===== src/rtl/vga_demo_sequencer.sv =====
// Frame-synchronous scheduler for the VGA demo: steps colour depth and demo mode on vsync
// boundaries, supports a manual override, and pulses the demo core's reset on mode changes.
module vga_demo_sequencer #(
  parameter int unsigned FRAMES_PER_DEPTH = 8,
  parameter int unsigned RST_CYCLES       = 4,
  parameter bit          VSYNC_ACT_LOW    = 1'b1
) (
  input  logic       clk,
  input  logic       rst,
  input  logic       vsync,
  input  logic       pause,
  input  logic       manual_en,
  input  logic [2:0] manual_depth,
  input  logic [3:0] manual_mode,
  output logic [2:0] depth,
  output logic [3:0] mode,
  output logic [1:0] epoch,
  output logic       project_rst_n,
  output logic       frame_tick
);

  localparam logic       VSYNC_IDLE = VSYNC_ACT_LOW ? 1'b1 : 1'b0;
  localparam logic [7:0] LAST_FRAME = 8'(FRAMES_PER_DEPTH - 1);
  localparam logic [7:0] PULSE_LEN  = 8'(RST_CYCLES);

  typedef enum logic {RUN, PULSE} state_t;

  state_t     state;
  logic [7:0] pulse_cnt;
  logic [7:0] frame_cnt;
  logic [2:0] auto_depth;
  logic [2:0] idx;
  logic       manual_active;
  logic       vsync_q;
  logic       frame_edge;

  function automatic logic [3:0] mode_lut(input logic [2:0] i);
    case (i)
      3'd0:    mode_lut = 4'd1;
      3'd1:    mode_lut = 4'd4;
      3'd2:    mode_lut = 4'd3;
      3'd3:    mode_lut = 4'd5;
      3'd4:    mode_lut = 4'd2;
      3'd5:    mode_lut = 4'd4;
      3'd6:    mode_lut = 4'd7;
      default: mode_lut = 4'd6;
    endcase
  endfunction

  assign frame_edge = (vsync_q == VSYNC_IDLE) && (vsync != VSYNC_IDLE);

  // NOTE: every register here is state, so all updates use non-blocking assignments;
  // blocking ones would let later statements see this cycle's new values.
  always_ff @(posedge clk) begin
    if (rst) begin
      state         <= PULSE;
      pulse_cnt     <= PULSE_LEN;
      project_rst_n <= 1'b0;
      vsync_q       <= VSYNC_IDLE;
      frame_tick    <= 1'b0;
      frame_cnt     <= 8'd0;
      auto_depth    <= 3'd0;
      idx           <= 3'd0;
      epoch         <= 2'd0;
      manual_active <= 1'b0;
      depth         <= 3'd0;
      mode          <= 4'd1;
    end else begin
      vsync_q    <= vsync;
      frame_tick <= frame_edge;

      if (state == PULSE) begin
        // Frame edges during the pulse only tick; nothing is counted or applied.
        if (pulse_cnt <= 8'd1) begin
          state         <= RUN;
          project_rst_n <= 1'b1;
        end else begin
          pulse_cnt <= pulse_cnt - 8'd1;
        end
      end else if (frame_edge) begin
        if (manual_en) begin
          manual_active <= 1'b1;
          depth         <= manual_depth;
          mode          <= manual_mode;
          if (manual_mode != mode) begin
            state         <= PULSE;
            pulse_cnt     <= PULSE_LEN;
            project_rst_n <= 1'b0;
          end
        end else if (manual_active) begin
          // Leaving manual: this edge only restores the frozen auto state.
          manual_active <= 1'b0;
          depth         <= auto_depth;
          mode          <= mode_lut(idx);
          if (mode_lut(idx) != mode) begin
            state         <= PULSE;
            pulse_cnt     <= PULSE_LEN;
            project_rst_n <= 1'b0;
          end
        end else if (!pause) begin
          if (frame_cnt < LAST_FRAME) begin
            frame_cnt <= frame_cnt + 8'd1;
          end else begin
            frame_cnt <= 8'd0;
            if (auto_depth == 3'd7) begin
              auto_depth    <= 3'd0;
              depth         <= 3'd0;
              idx           <= idx + 3'd1;
              mode          <= mode_lut(idx + 3'd1);
              if (idx == 3'd7) epoch <= epoch + 2'd1;
              state         <= PULSE;
              pulse_cnt     <= PULSE_LEN;
              project_rst_n <= 1'b0;
            end else begin
              auto_depth <= auto_depth + 3'd1;
              depth      <= auto_depth + 3'd1;
            end
          end
        end
      end
    end
  end

endmodule


===== config.mk =====
export PLATFORM = ihp-sg13g2
export DESIGN_NAME = vga_demo_sequencer
export DESIGN_NICKNAME = d
export VERILOG_FILES = /design/src/rtl/vga_demo_sequencer.sv
export SDC_FILE = /design/constraint.sdc
export NUM_CORES = 1
export LEC_CHECK = 0
export BUFFER_PORTS_ARGS = -buffer_cell sg13g2_buf_2
export CELL_PAD_IN_SITES_DETAIL_PLACEMENT = 1
export CELL_PAD_IN_SITES_GLOBAL_PLACEMENT = 1
export CORE_ASPECT_RATIO = 1.2
export CORE_MARGIN = 20
export CORE_UTILIZATION = 47
export CTS_BUF_LIST = sg13g2_buf_2
export DETAILED_ROUTE_END_ITERATION = 7
export MAX_ROUTING_LAYER = Metal4
export PLACE_DENSITY_LB_ADDON = 0.05
export SYNTH_ARGS = -nofsm -noshare
export SYNTH_HDL_FRONTEND = slang
export SYNTH_SLANG_ARGS = --single-unit

===== constraint.sdc =====
create_clock -name clk -period 1.6 [get_ports clk]
set_input_delay 0.16 -clock clk [delete_from_list [all_inputs] [get_ports clk]]
set_output_delay 0.16 -clock clk [all_outputs]
set_load 0.02 [all_outputs]

==> impl_metrics.tcl, run 1 <==
set metrics [dict create \
    dpl_cell_area_mm2 0.00379 \
    filler_cell_count 485 \
    slowest_delay_ns 0.28 \
    slew_viol_final 0 \
    cts.sinks 31 \
    dp_hpwl_um 5020 \
    hold-path-endpoint "vsync_q" \
    dr_wl_metal4_um 104 \
    critPathArrivalTime_ns 1.44 \
    path_class "flip-flop to flip-flop" \
    crit_chain "or2_1, nor4_2, and4_1, nand4_1, xor2_1, nor2_1" \
    grt_max_degree 9 \
    port_buffers 22 \
    gr-usage-all-layers_pct 8.31 \
    top_layer "Metal4" \
    slew_headroom_pct 88.2 \
    drt_pass1_iterations 4 \
    max_freq_mhz 768 \
    wl_metal2_um 3600 \
    finalClockSkew_ns 0.00949 \
    place_ws_ns 0.271 \
    ant_nets 0 \
    synthFlopType "dfrbpq_1" \
    gp_congestion 0.601 \
    antenna_found_initial 0 \
    syn-cell-area_mm2 0.00338 \
    fin_crit_ns 1.30 \
    ir_drop_mv 5.21 \
    wl_um 6430 \
    finalHoldViolations 0 \
    core_mm2 0.00668 \
    cts_setup_buffers 0 \
    cts_buffers 9 \
    drc 0 \
    path_clk_slew_ns 0.06 \
    diodes 0 \
    post_cts_resized 0 \
    r2r_setup_slack_ns 0.30 \
    final_cell_mix "dfrbpq_1, tiehi, buf_2" \
    die_x_um 117 \
    grt_overflow_total 0 \
    setup_tns_ns 0 \
    syn_inst 226 \
    power_mw 1.94 \
    cp.required_ns 1.73 \
    tap_cells 0 \
    fp-row-count 23 \
    clock_path_buffers 2 \
    reg2reg_depth 6 \
    worst_setup_path_start_kind "flip-flop" \
    nNetsFinal 302 \
    grt_pass1_wl_um 10200 \
    drt_iter0_markers 62 \
    status "finished, final reports clean" \
    hold_depth 2 \
    metal3_length_um 2730 \
    r2r_start "manual_active" \
    seq_area_frac_synth_pct 44.9 \
    regToRegEndpoint "epoch[1]" \
    root_buffer "buf_2" \
    dieArea_mm2 0.0156 \
    period_share_pct 81.4 \
    rsz0062_at_grt "no" \
    hold_buffers 0 \
    worst_pin_slew_ns 0.296 \
    cp_num_buf_inv 0 \
    drv_fanout 0 \
    critical_path.top_delay_family "simple AND/OR/NAND/NOR gates" \
    start_util_pct 50.7 \
    post_drt_wl_per_cell_um 22.2 \
    vias 1630 \
    slowest_stage "and4_1" \
    cts_tree "built" \
    final_cell_area_mm2 0.00387 \
    syn_area_per_cell_um2 15.0 \
    synth_seq_cells 31 \
    viasPerCell 5.64 \
    final-setup-viol-count 0 \
    clock_latency_ns 0.25 \
    p_leak_nw 161 \
    hold_path_class "input port to flip-flop" \
    yosysWarningCount 1 \
    critPathCaptureType "flip-flop" \
    power.density_mw_per_mm2 500 \
    h-tree-depth 3 \
    layout_setup_ws_ns 0.298 \
    max_cap_violations 0 \
    cp_max_fo 6 \
    drive_above_1_share_pct 11.1 \
    holdCritStartpoint "vsync" \
    dieHeight_um 133 \
    areaGrowthSynthToFinish_pct 14.5 \
    io_pins 23 \
    synth.distinct_cells 29 \
    first_global_vias 1731 \
]
-- where the power goes --
part	switching [mW]	internal (mW)	total [mW]
registers	0.0620	1.17	1.23
clock network	0.180	0.112	0.292
logic	0.236	0.179	0.415
-- area by class of cell --
cell class                 count  area [um^2]  area share, %
clock buffer                   9         81.6           2.11
clock inverter                 1         5.44          0.141
inverter                       7         38.1          0.984
multi-input combinational    176         1720           44.4
sequential                    31         1520           39.2
tie                           31          225           5.81
timing repair buffer          34          287           7.40
-- worst reg2reg max path: stages, from the launching register on --
cell,delay [ns]
dfrbpq_1,0.23
or2_1,0.15
nor4_2,0.21
and4_1,0.28
nand4_1,0.15
xor2_1,0.12
nor2_1,0.05
-- cell usage after synthesis (8+ instances only) --
library cell	n	area, um^2
nor3_1	10	90.7
nand3_1	12	109
a21oi_1	16	145
nand2_1	20	145
nor2b_1	10	90.7
nor2_1	27	196
nand2b_1	14	127
xnor2_1	9	131
buf_1	8	58.1
o21ai_1	14	127
xor2_1	12	174
dfrbpq_1	31	1520
-- registers in the layout (all words and copies together), names as in the netlist, 2 cells and up --
| register | cells |
|---|---|
| pulse_cnt | 8 |
| mode | 4 |
| auto_depth | 3 |
| depth | 3 |
| frame_cnt | 3 |
| idx | 3 |
| epoch | 2 |
-- stage by stage --
step | hold slack [ns] | instances | utilization, %
after floorplan | 0.253 | 256 | -
after global placement | 0.267 | 279 | 56.7
after detailed placement | 0.277 | 279 | 56.7
after CTS | 0.0817 | 289 | 58.0
after global routing | 0.0619 | 289 | 58.0
final | 0.0897 | 289 | 58.0
-- worst max path at each step --
stage	start	endpoint	cells past startpoint
global route	manual_active	epoch[1]	6
global placement	vsync	epoch[1]	7
finish	manual_active	epoch[1]	6
detailed placement	vsync	epoch[1]	7
floorplan	manual_en	epoch[1]	7
CTS	manual_active	epoch[1]	6
-- kinds of logic after synthesis --
group,after synthesis,share of synthesized area [%]
simple gates,118,30.8
buf+inv,18,4.08
other cells,1,0.215
mux,2,1.07
flops,31,44.9
compound gates,35,9.92
xor+xnor,21,9.01
-- routing by layer --
layer,vias to the layer above,GRT usage [%]
Metal5,-,-
Metal4,0,0
Metal3,19,8.87
Metal2,732,15.9
Metal1,879,-
(Power assumes the default switching activity.)
==> inputs of run 2 (changes only) <==
Settings changed: CORE_UTILIZATION 47 to 42.
Clock period 1.6 ns to 1.13 ns, I/O delays scaled along.
==> run 2 against run 1 <==
The flow now finishes with violations (negative setup slack). Power increased by 51%. Register-to-register slack worse by 0.33 ns. First-iteration DRC count up 15%. Count of clock-buffer cells in the layout stayed put. Flip-flop and latch count unchanged. Highest routed layer unchanged.
==> impl_metrics.tcl, run 2 (synthesis results as in run 1) <==
set metrics [dict create \
    status "complete, but fails checks" \
    violations "negative setup slack" \
    pwr-share-comb_pct 26.9 \
    wl_metal2_um 4440 \
    die_x_um 122 \
    cp_max_fo 3 \
    start_util_pct 43.9 \
    critPathCaptureType "flip-flop" \
    layout_setup_ws_ns -0.0318 \
    postLayoutCoreUtil_pct 56.9 \
    fp-row-count 25 \
    crit_chain "or2_1, buf_1, a21o_1, and2_2, buf_2, a21oi_2, nor2_2, a221oi_1" \
    cp.required_ns 1.22 \
    cts_tree "built" \
    swShare_pct 25.8 \
    largest-register "pulse_cnt" \
    gr-usage-all-layers_pct 8.43 \
    vias 1727 \
    first_global_vias 1905 \
    rsz0062_at_grt "yes" \
    metal3_length_um 2710 \
    slowest_stage "dfrbpq_2" \
    h-tree-depth 3 \
    max_freq_mhz 861 \
    path_clk_slew_ns 0.06 \
    diodes 0 \
    drt_iter0_markers 71 \
    dr_wl_metal4_um 54 \
    path_class "flip-flop to flip-flop" \
    clock_power_share_pct 14.0 \
    drt_pass1_iterations 4 \
    port_buffers 22 \
    slowest_delay_ns 0.20 \
    nNetsFinal 348 \
    slew_headroom_pct 93.2 \
    ant_nets 0 \
    finalClockSkew_ns 0.00811 \
    final_cell_mix "buf_1, buf_2, tiehi" \
    clock_latency_ns 0.25 \
    tap_cells 0 \
    dieArea_mm2 0.0169 \
    worst_setup_path_start_kind "flip-flop" \
    slew_viol_final 0 \
    post_drt_wl_per_cell_um 21.5 \
    dp_hpwl_um 5590 \
    pwr-share-seq_pct 59.1 \
    power.switching_mw 0.755 \
    viasPerCell 5.16 \
    finalHoldViolations 0 \
    grt_max_degree 9 \
    drc 0 \
    internal_power_mw 2.17 \
    io_pins 23 \
    p_leak_nw 189 \
    fin_crit_ns 1.16 \
    max_cap_violations 0 \
    critPathArrivalTime_ns 1.26 \
    period_share_pct 103 \
    root_buffer "buf_2" \
    reg_top3 "pulse_cnt: 8 flops, mode: 4 flops" \
    dieHeight_um 138 \
    power.density_mw_per_mm2 667 \
    gp_congestion 0.585 \
    ir_drop_mv 4.83 \
    worst_pin_slew_ns 0.170 \
    core_mm2 0.00771 \
    final_common_cell "buf_1" \
    clock_path_buffers 2 \
    cts.sinks 31 \
    drv_fanout 0 \
    drive_above_1_share_pct 21.8 \
    hold_path_class "input port to flip-flop" \
    grt_pass1_wl_um 11200 \
    wl_um 7210 \
    areaGrowthSynthToFinish_pct 29.7 \
    cts_buffers 9 \
    grt_overflow_total 0 \
    holdWs_ns 0.0417 \
    largest_register_ff_count 8 \
    final-setup-viol-count 2 \
    setup_tns_ns -0.0404 \
    antenna_found_initial 0 \
    top_layer "Metal4" \
]
## run 2: layer usage
layer / GRT usage (%) / vias up
Metal4: 0 / 0
Metal2: 16.4 / 748
Metal1: - / 971
Metal5: - / -
Metal3: 8.77 / 8
## run 2: worst max-delay path: cells and delay by family (launching register included)
family | cells | cell delay, ns
AO/OA/AOI/OAI | 3 | 0.37
AND/OR/NAND/NOR | 3 | 0.29
flip-flops | 1 | 0.20
buffers and inverters | 2 | 0.15
## run 2: worst paths after layout
check	cells past startpoint	from	end	slack, ns
worst max register to register	8	manual_active	pulse_cnt[1]	-0.03
worst max-delay path	8	manual_active	pulse_cnt[1]	-0.03
worst min register to register	2	pulse_cnt[7]	pulse_cnt[7]	0.29
worst min-delay path	2	vsync	vsync_q	0.04
## run 2: what timing repair did
action / 4_1_cts / 5_1_grt
setup endpoints to repair: 11 / 24
cloned: 0 / 0
setup buffers: 7 / 6
gates resized for setup: 8 / 32
hold buffers: 0 / 0
pin swaps: 17 / 17
## run 2: through the flow
stage	std cells	total power, mW	setup WS [ns]	instance area [um^2]
after floorplan	256	2.19	0.0104	3600
after CTS	331	2.89	-0.0549	4220
after global routing	335	3.08	-0.0954	4390
final	335	2.93	-0.0318	4390
after detailed placement	314	2.46	-0.0286	4060
after global placement	314	2.44	-0.0248	4060
## run 2: layout make-up
| cell class | instances | area, um^2 |
|---|---|---|
| Sequential cell | 31 | 1530 |
| Inverter | 7 | 38.1 |
| Timing Repair Buffer | 80 | 664 |
| Clock buffer | 9 | 81.6 |
| Fill cell | 576 | 3320 |
| Tie cell | 31 | 225 |
| Clock inverter | 1 | 5.44 |
| Multi-Input combinational cell | 176 | 1850 |
## run 2: power by group through the flow
stage	clock network (mW)	registers, mW	logic, mW
finish	0.410	1.73	0.787
global route	0.477	1.74	0.865
CTS	0.432	1.72	0.739
detailed placement	0	1.74	0.720
global placement	0	1.74	0.706
floorplan	0	1.74	0.449
==> inputs of run 3 (changes only) <==
Settings changed: CORE_MARGIN 20 to default.
==> run 3 against run 2 <==
The flow still finishes with violations (negative setup slack). Via count grew 0.93%. Non-clock buffer count down 4. Final cell count shrank 1.2%. Sequential power about the same. Power down 2.1%. Largest power group unchanged. Highest routed layer unchanged.
==> impl_metrics.tcl, run 3 (synthesis results as in run 1) <==
set metrics [dict create \
    status "complete, but fails checks" \
    violations "negative setup slack" \
    fin_crit_ns 1.16 \
    dieHeight_um 133 \
    cp_num_buf_inv 4 \
    root_buffer "buf_2" \
    cp.required_ns 1.27 \
    rsz0062_at_grt "yes" \
    gp_congestion 0.590 \
    dieArea_mm2 0.0156 \
    layout_setup_ws_ns -0.0319 \
    drive_above_1_share_pct 20.5 \
    largest-register "pulse_cnt" \
    slowest_delay_ns 0.20 \
    period_share_pct 103 \
    r2r_setup_slack_ns -0.03 \
    drt_pass1_iterations 4 \
    final_cell_mix "buf_1, buf_2, tiehi" \
    regToRegEndpoint "mode[0]" \
    reg_top3 "pulse_cnt: 8 flops, mode: 4 flops" \
    critical_path.top_delay_family "simple AND/OR/NAND/NOR gates" \
    grt_pass1_wl_um 11600 \
    cts_buffers 9 \
    first_global_vias 1916 \
    reg2reg_depth 9 \
    areaGrowthSynthToFinish_pct 28.0 \
    filler_cell_count 564 \
    nNetsFinal 344 \
    dp_hpwl_um 5460 \
    critPathArrivalTime_ns 1.30 \
    drc 0 \
    holdCritStartpoint "vsync" \
    finalClockSkew_ns 0.0109 \
    drt_iter0_markers 69 \
    clock_latency_ns 0.25 \
    core_mm2 0.00771 \
    viasPerCell 5.27 \
    drv_fanout 0 \
    cp_max_fo 7 \
    slew_headroom_pct 92.9 \
    slew_viol_final 0 \
    ir_drop_mv 5.32 \
    grt_overflow_total 0 \
    hold-path-endpoint "vsync_q" \
    path_class "flip-flop to flip-flop" \
    p_leak_nw 195 \
    setup_tns_ns -0.0811 \
    path_clk_slew_ns 0.06 \
    largest_register_ff_count 8 \
    io_pins 23 \
    hold_buffers 0 \
    tap_cells 0 \
    max_cap_violations 0 \
    finalHoldViolations 0 \
    h-tree-depth 3 \
    slowest_stage "dfrbpq_2" \
    antenna_found_initial 0 \
    cts.sinks 31 \
    gr-usage-all-layers_pct 9.50 \
    hold_path_class "input port to flip-flop" \
    start_util_pct 43.9 \
    ant_nets 0 \
    wl_um 6960 \
    cts_tree "built" \
    power.density_mw_per_mm2 662 \
    fp-row-count 25 \
    crit_chain "or2_1, buf_2, a21o_1, buf_2, nand3_1, buf_8, buf_1, nor3_2, or3_1" \
    clock_path_buffers 2 \
    final_common_cell "buf_1" \
    final-setup-viol-count 6 \
    worst_pin_slew_ns 0.178 \
    post_drt_wl_per_cell_um 21.0 \
    diodes 0 \
    critPathCaptureType "flip-flop" \
    crit_path_frequent_cell "buf_2" \
    worst_setup_path_start_kind "flip-flop" \
    hold_depth 2 \
    place_ws_ns -0.0366 \
    max_freq_mhz 861 \
    port_buffers 22 \
    die_x_um 117 \
    vias 1743 \
    r2r_start "manual_active" \
    grt_max_degree 9 \
]
==> run 3: cell count changes in the layout (fill, tap and decap cells not counted), sizes merged <==
cell / delta
buf: -4
==> run 3: per-stage QoR <==
stage	util, %	power [mW]	cell area [um^2]	std cells	hold slack, ns
final	56.1	2.86	4330	331	0.0501
after global routing	56.1	3.04	4330	331	0.0169
after detailed placement	52.4	2.43	4040	312	0.275
after floorplan	-	2.19	3600	256	0.222
after global placement	52.4	2.42	4040	312	0.272
after CTS	54.4	2.86	4200	327	0.0322
==> run 3: how the worst max path moves through the flow <==
| stage | from | end | slack, ns | cells past startpoint |
|---|---|---|---|---|
| after floorplan | state | epoch[1] | 0.01 | 6 |
| after global placement | manual_active | epoch[1] | -0.01 | 6 |
| after detailed placement | manual_en | idx[2] | -0.04 | 8 |
| after CTS | manual_active | idx[2] | -0.06 | 7 |
| after global routing | manual_active | project_rst_n | -0.12 | 9 |
| final | manual_active | mode[0] | -0.03 | 9 |
==> run 3: area by class of cell <==
type	count	area, um^2	share of cell area, %
clock inverters	1	5.44	0.126
inverters	7	39.9	0.922
flip-flops and latches	31	1530	35.3
repair buffers	76	630	14.5
tie cells	31	225	5.20
multi-input cells	176	1820	42.0
clock buffers	9	81.6	1.89
==> run 3: power by group <==
part,total [mW],internal (mW),switching (mW)
registers,1.74,1.66,0.0860
logic,0.706,0.324,0.383
clock network,0.415,0.159,0.257
==> run 3: repair_timing <==
item / CTS / global route
pin swaps: 12 / 13
endpoints found under the setup margin: 10 / 25
setup buffers: 5 / 4
gates resized for setup: 8 / 25
==> run 3: per-layer routing <==
| metal | GRT usage [%] | wire [um] |
|---|---|---|
| Metal5 | - | 0 |
| Metal4 | 0 | 81 |
| Metal3 | 9.31 | 2690 |
| Metal2 | 19.3 | 4190 |
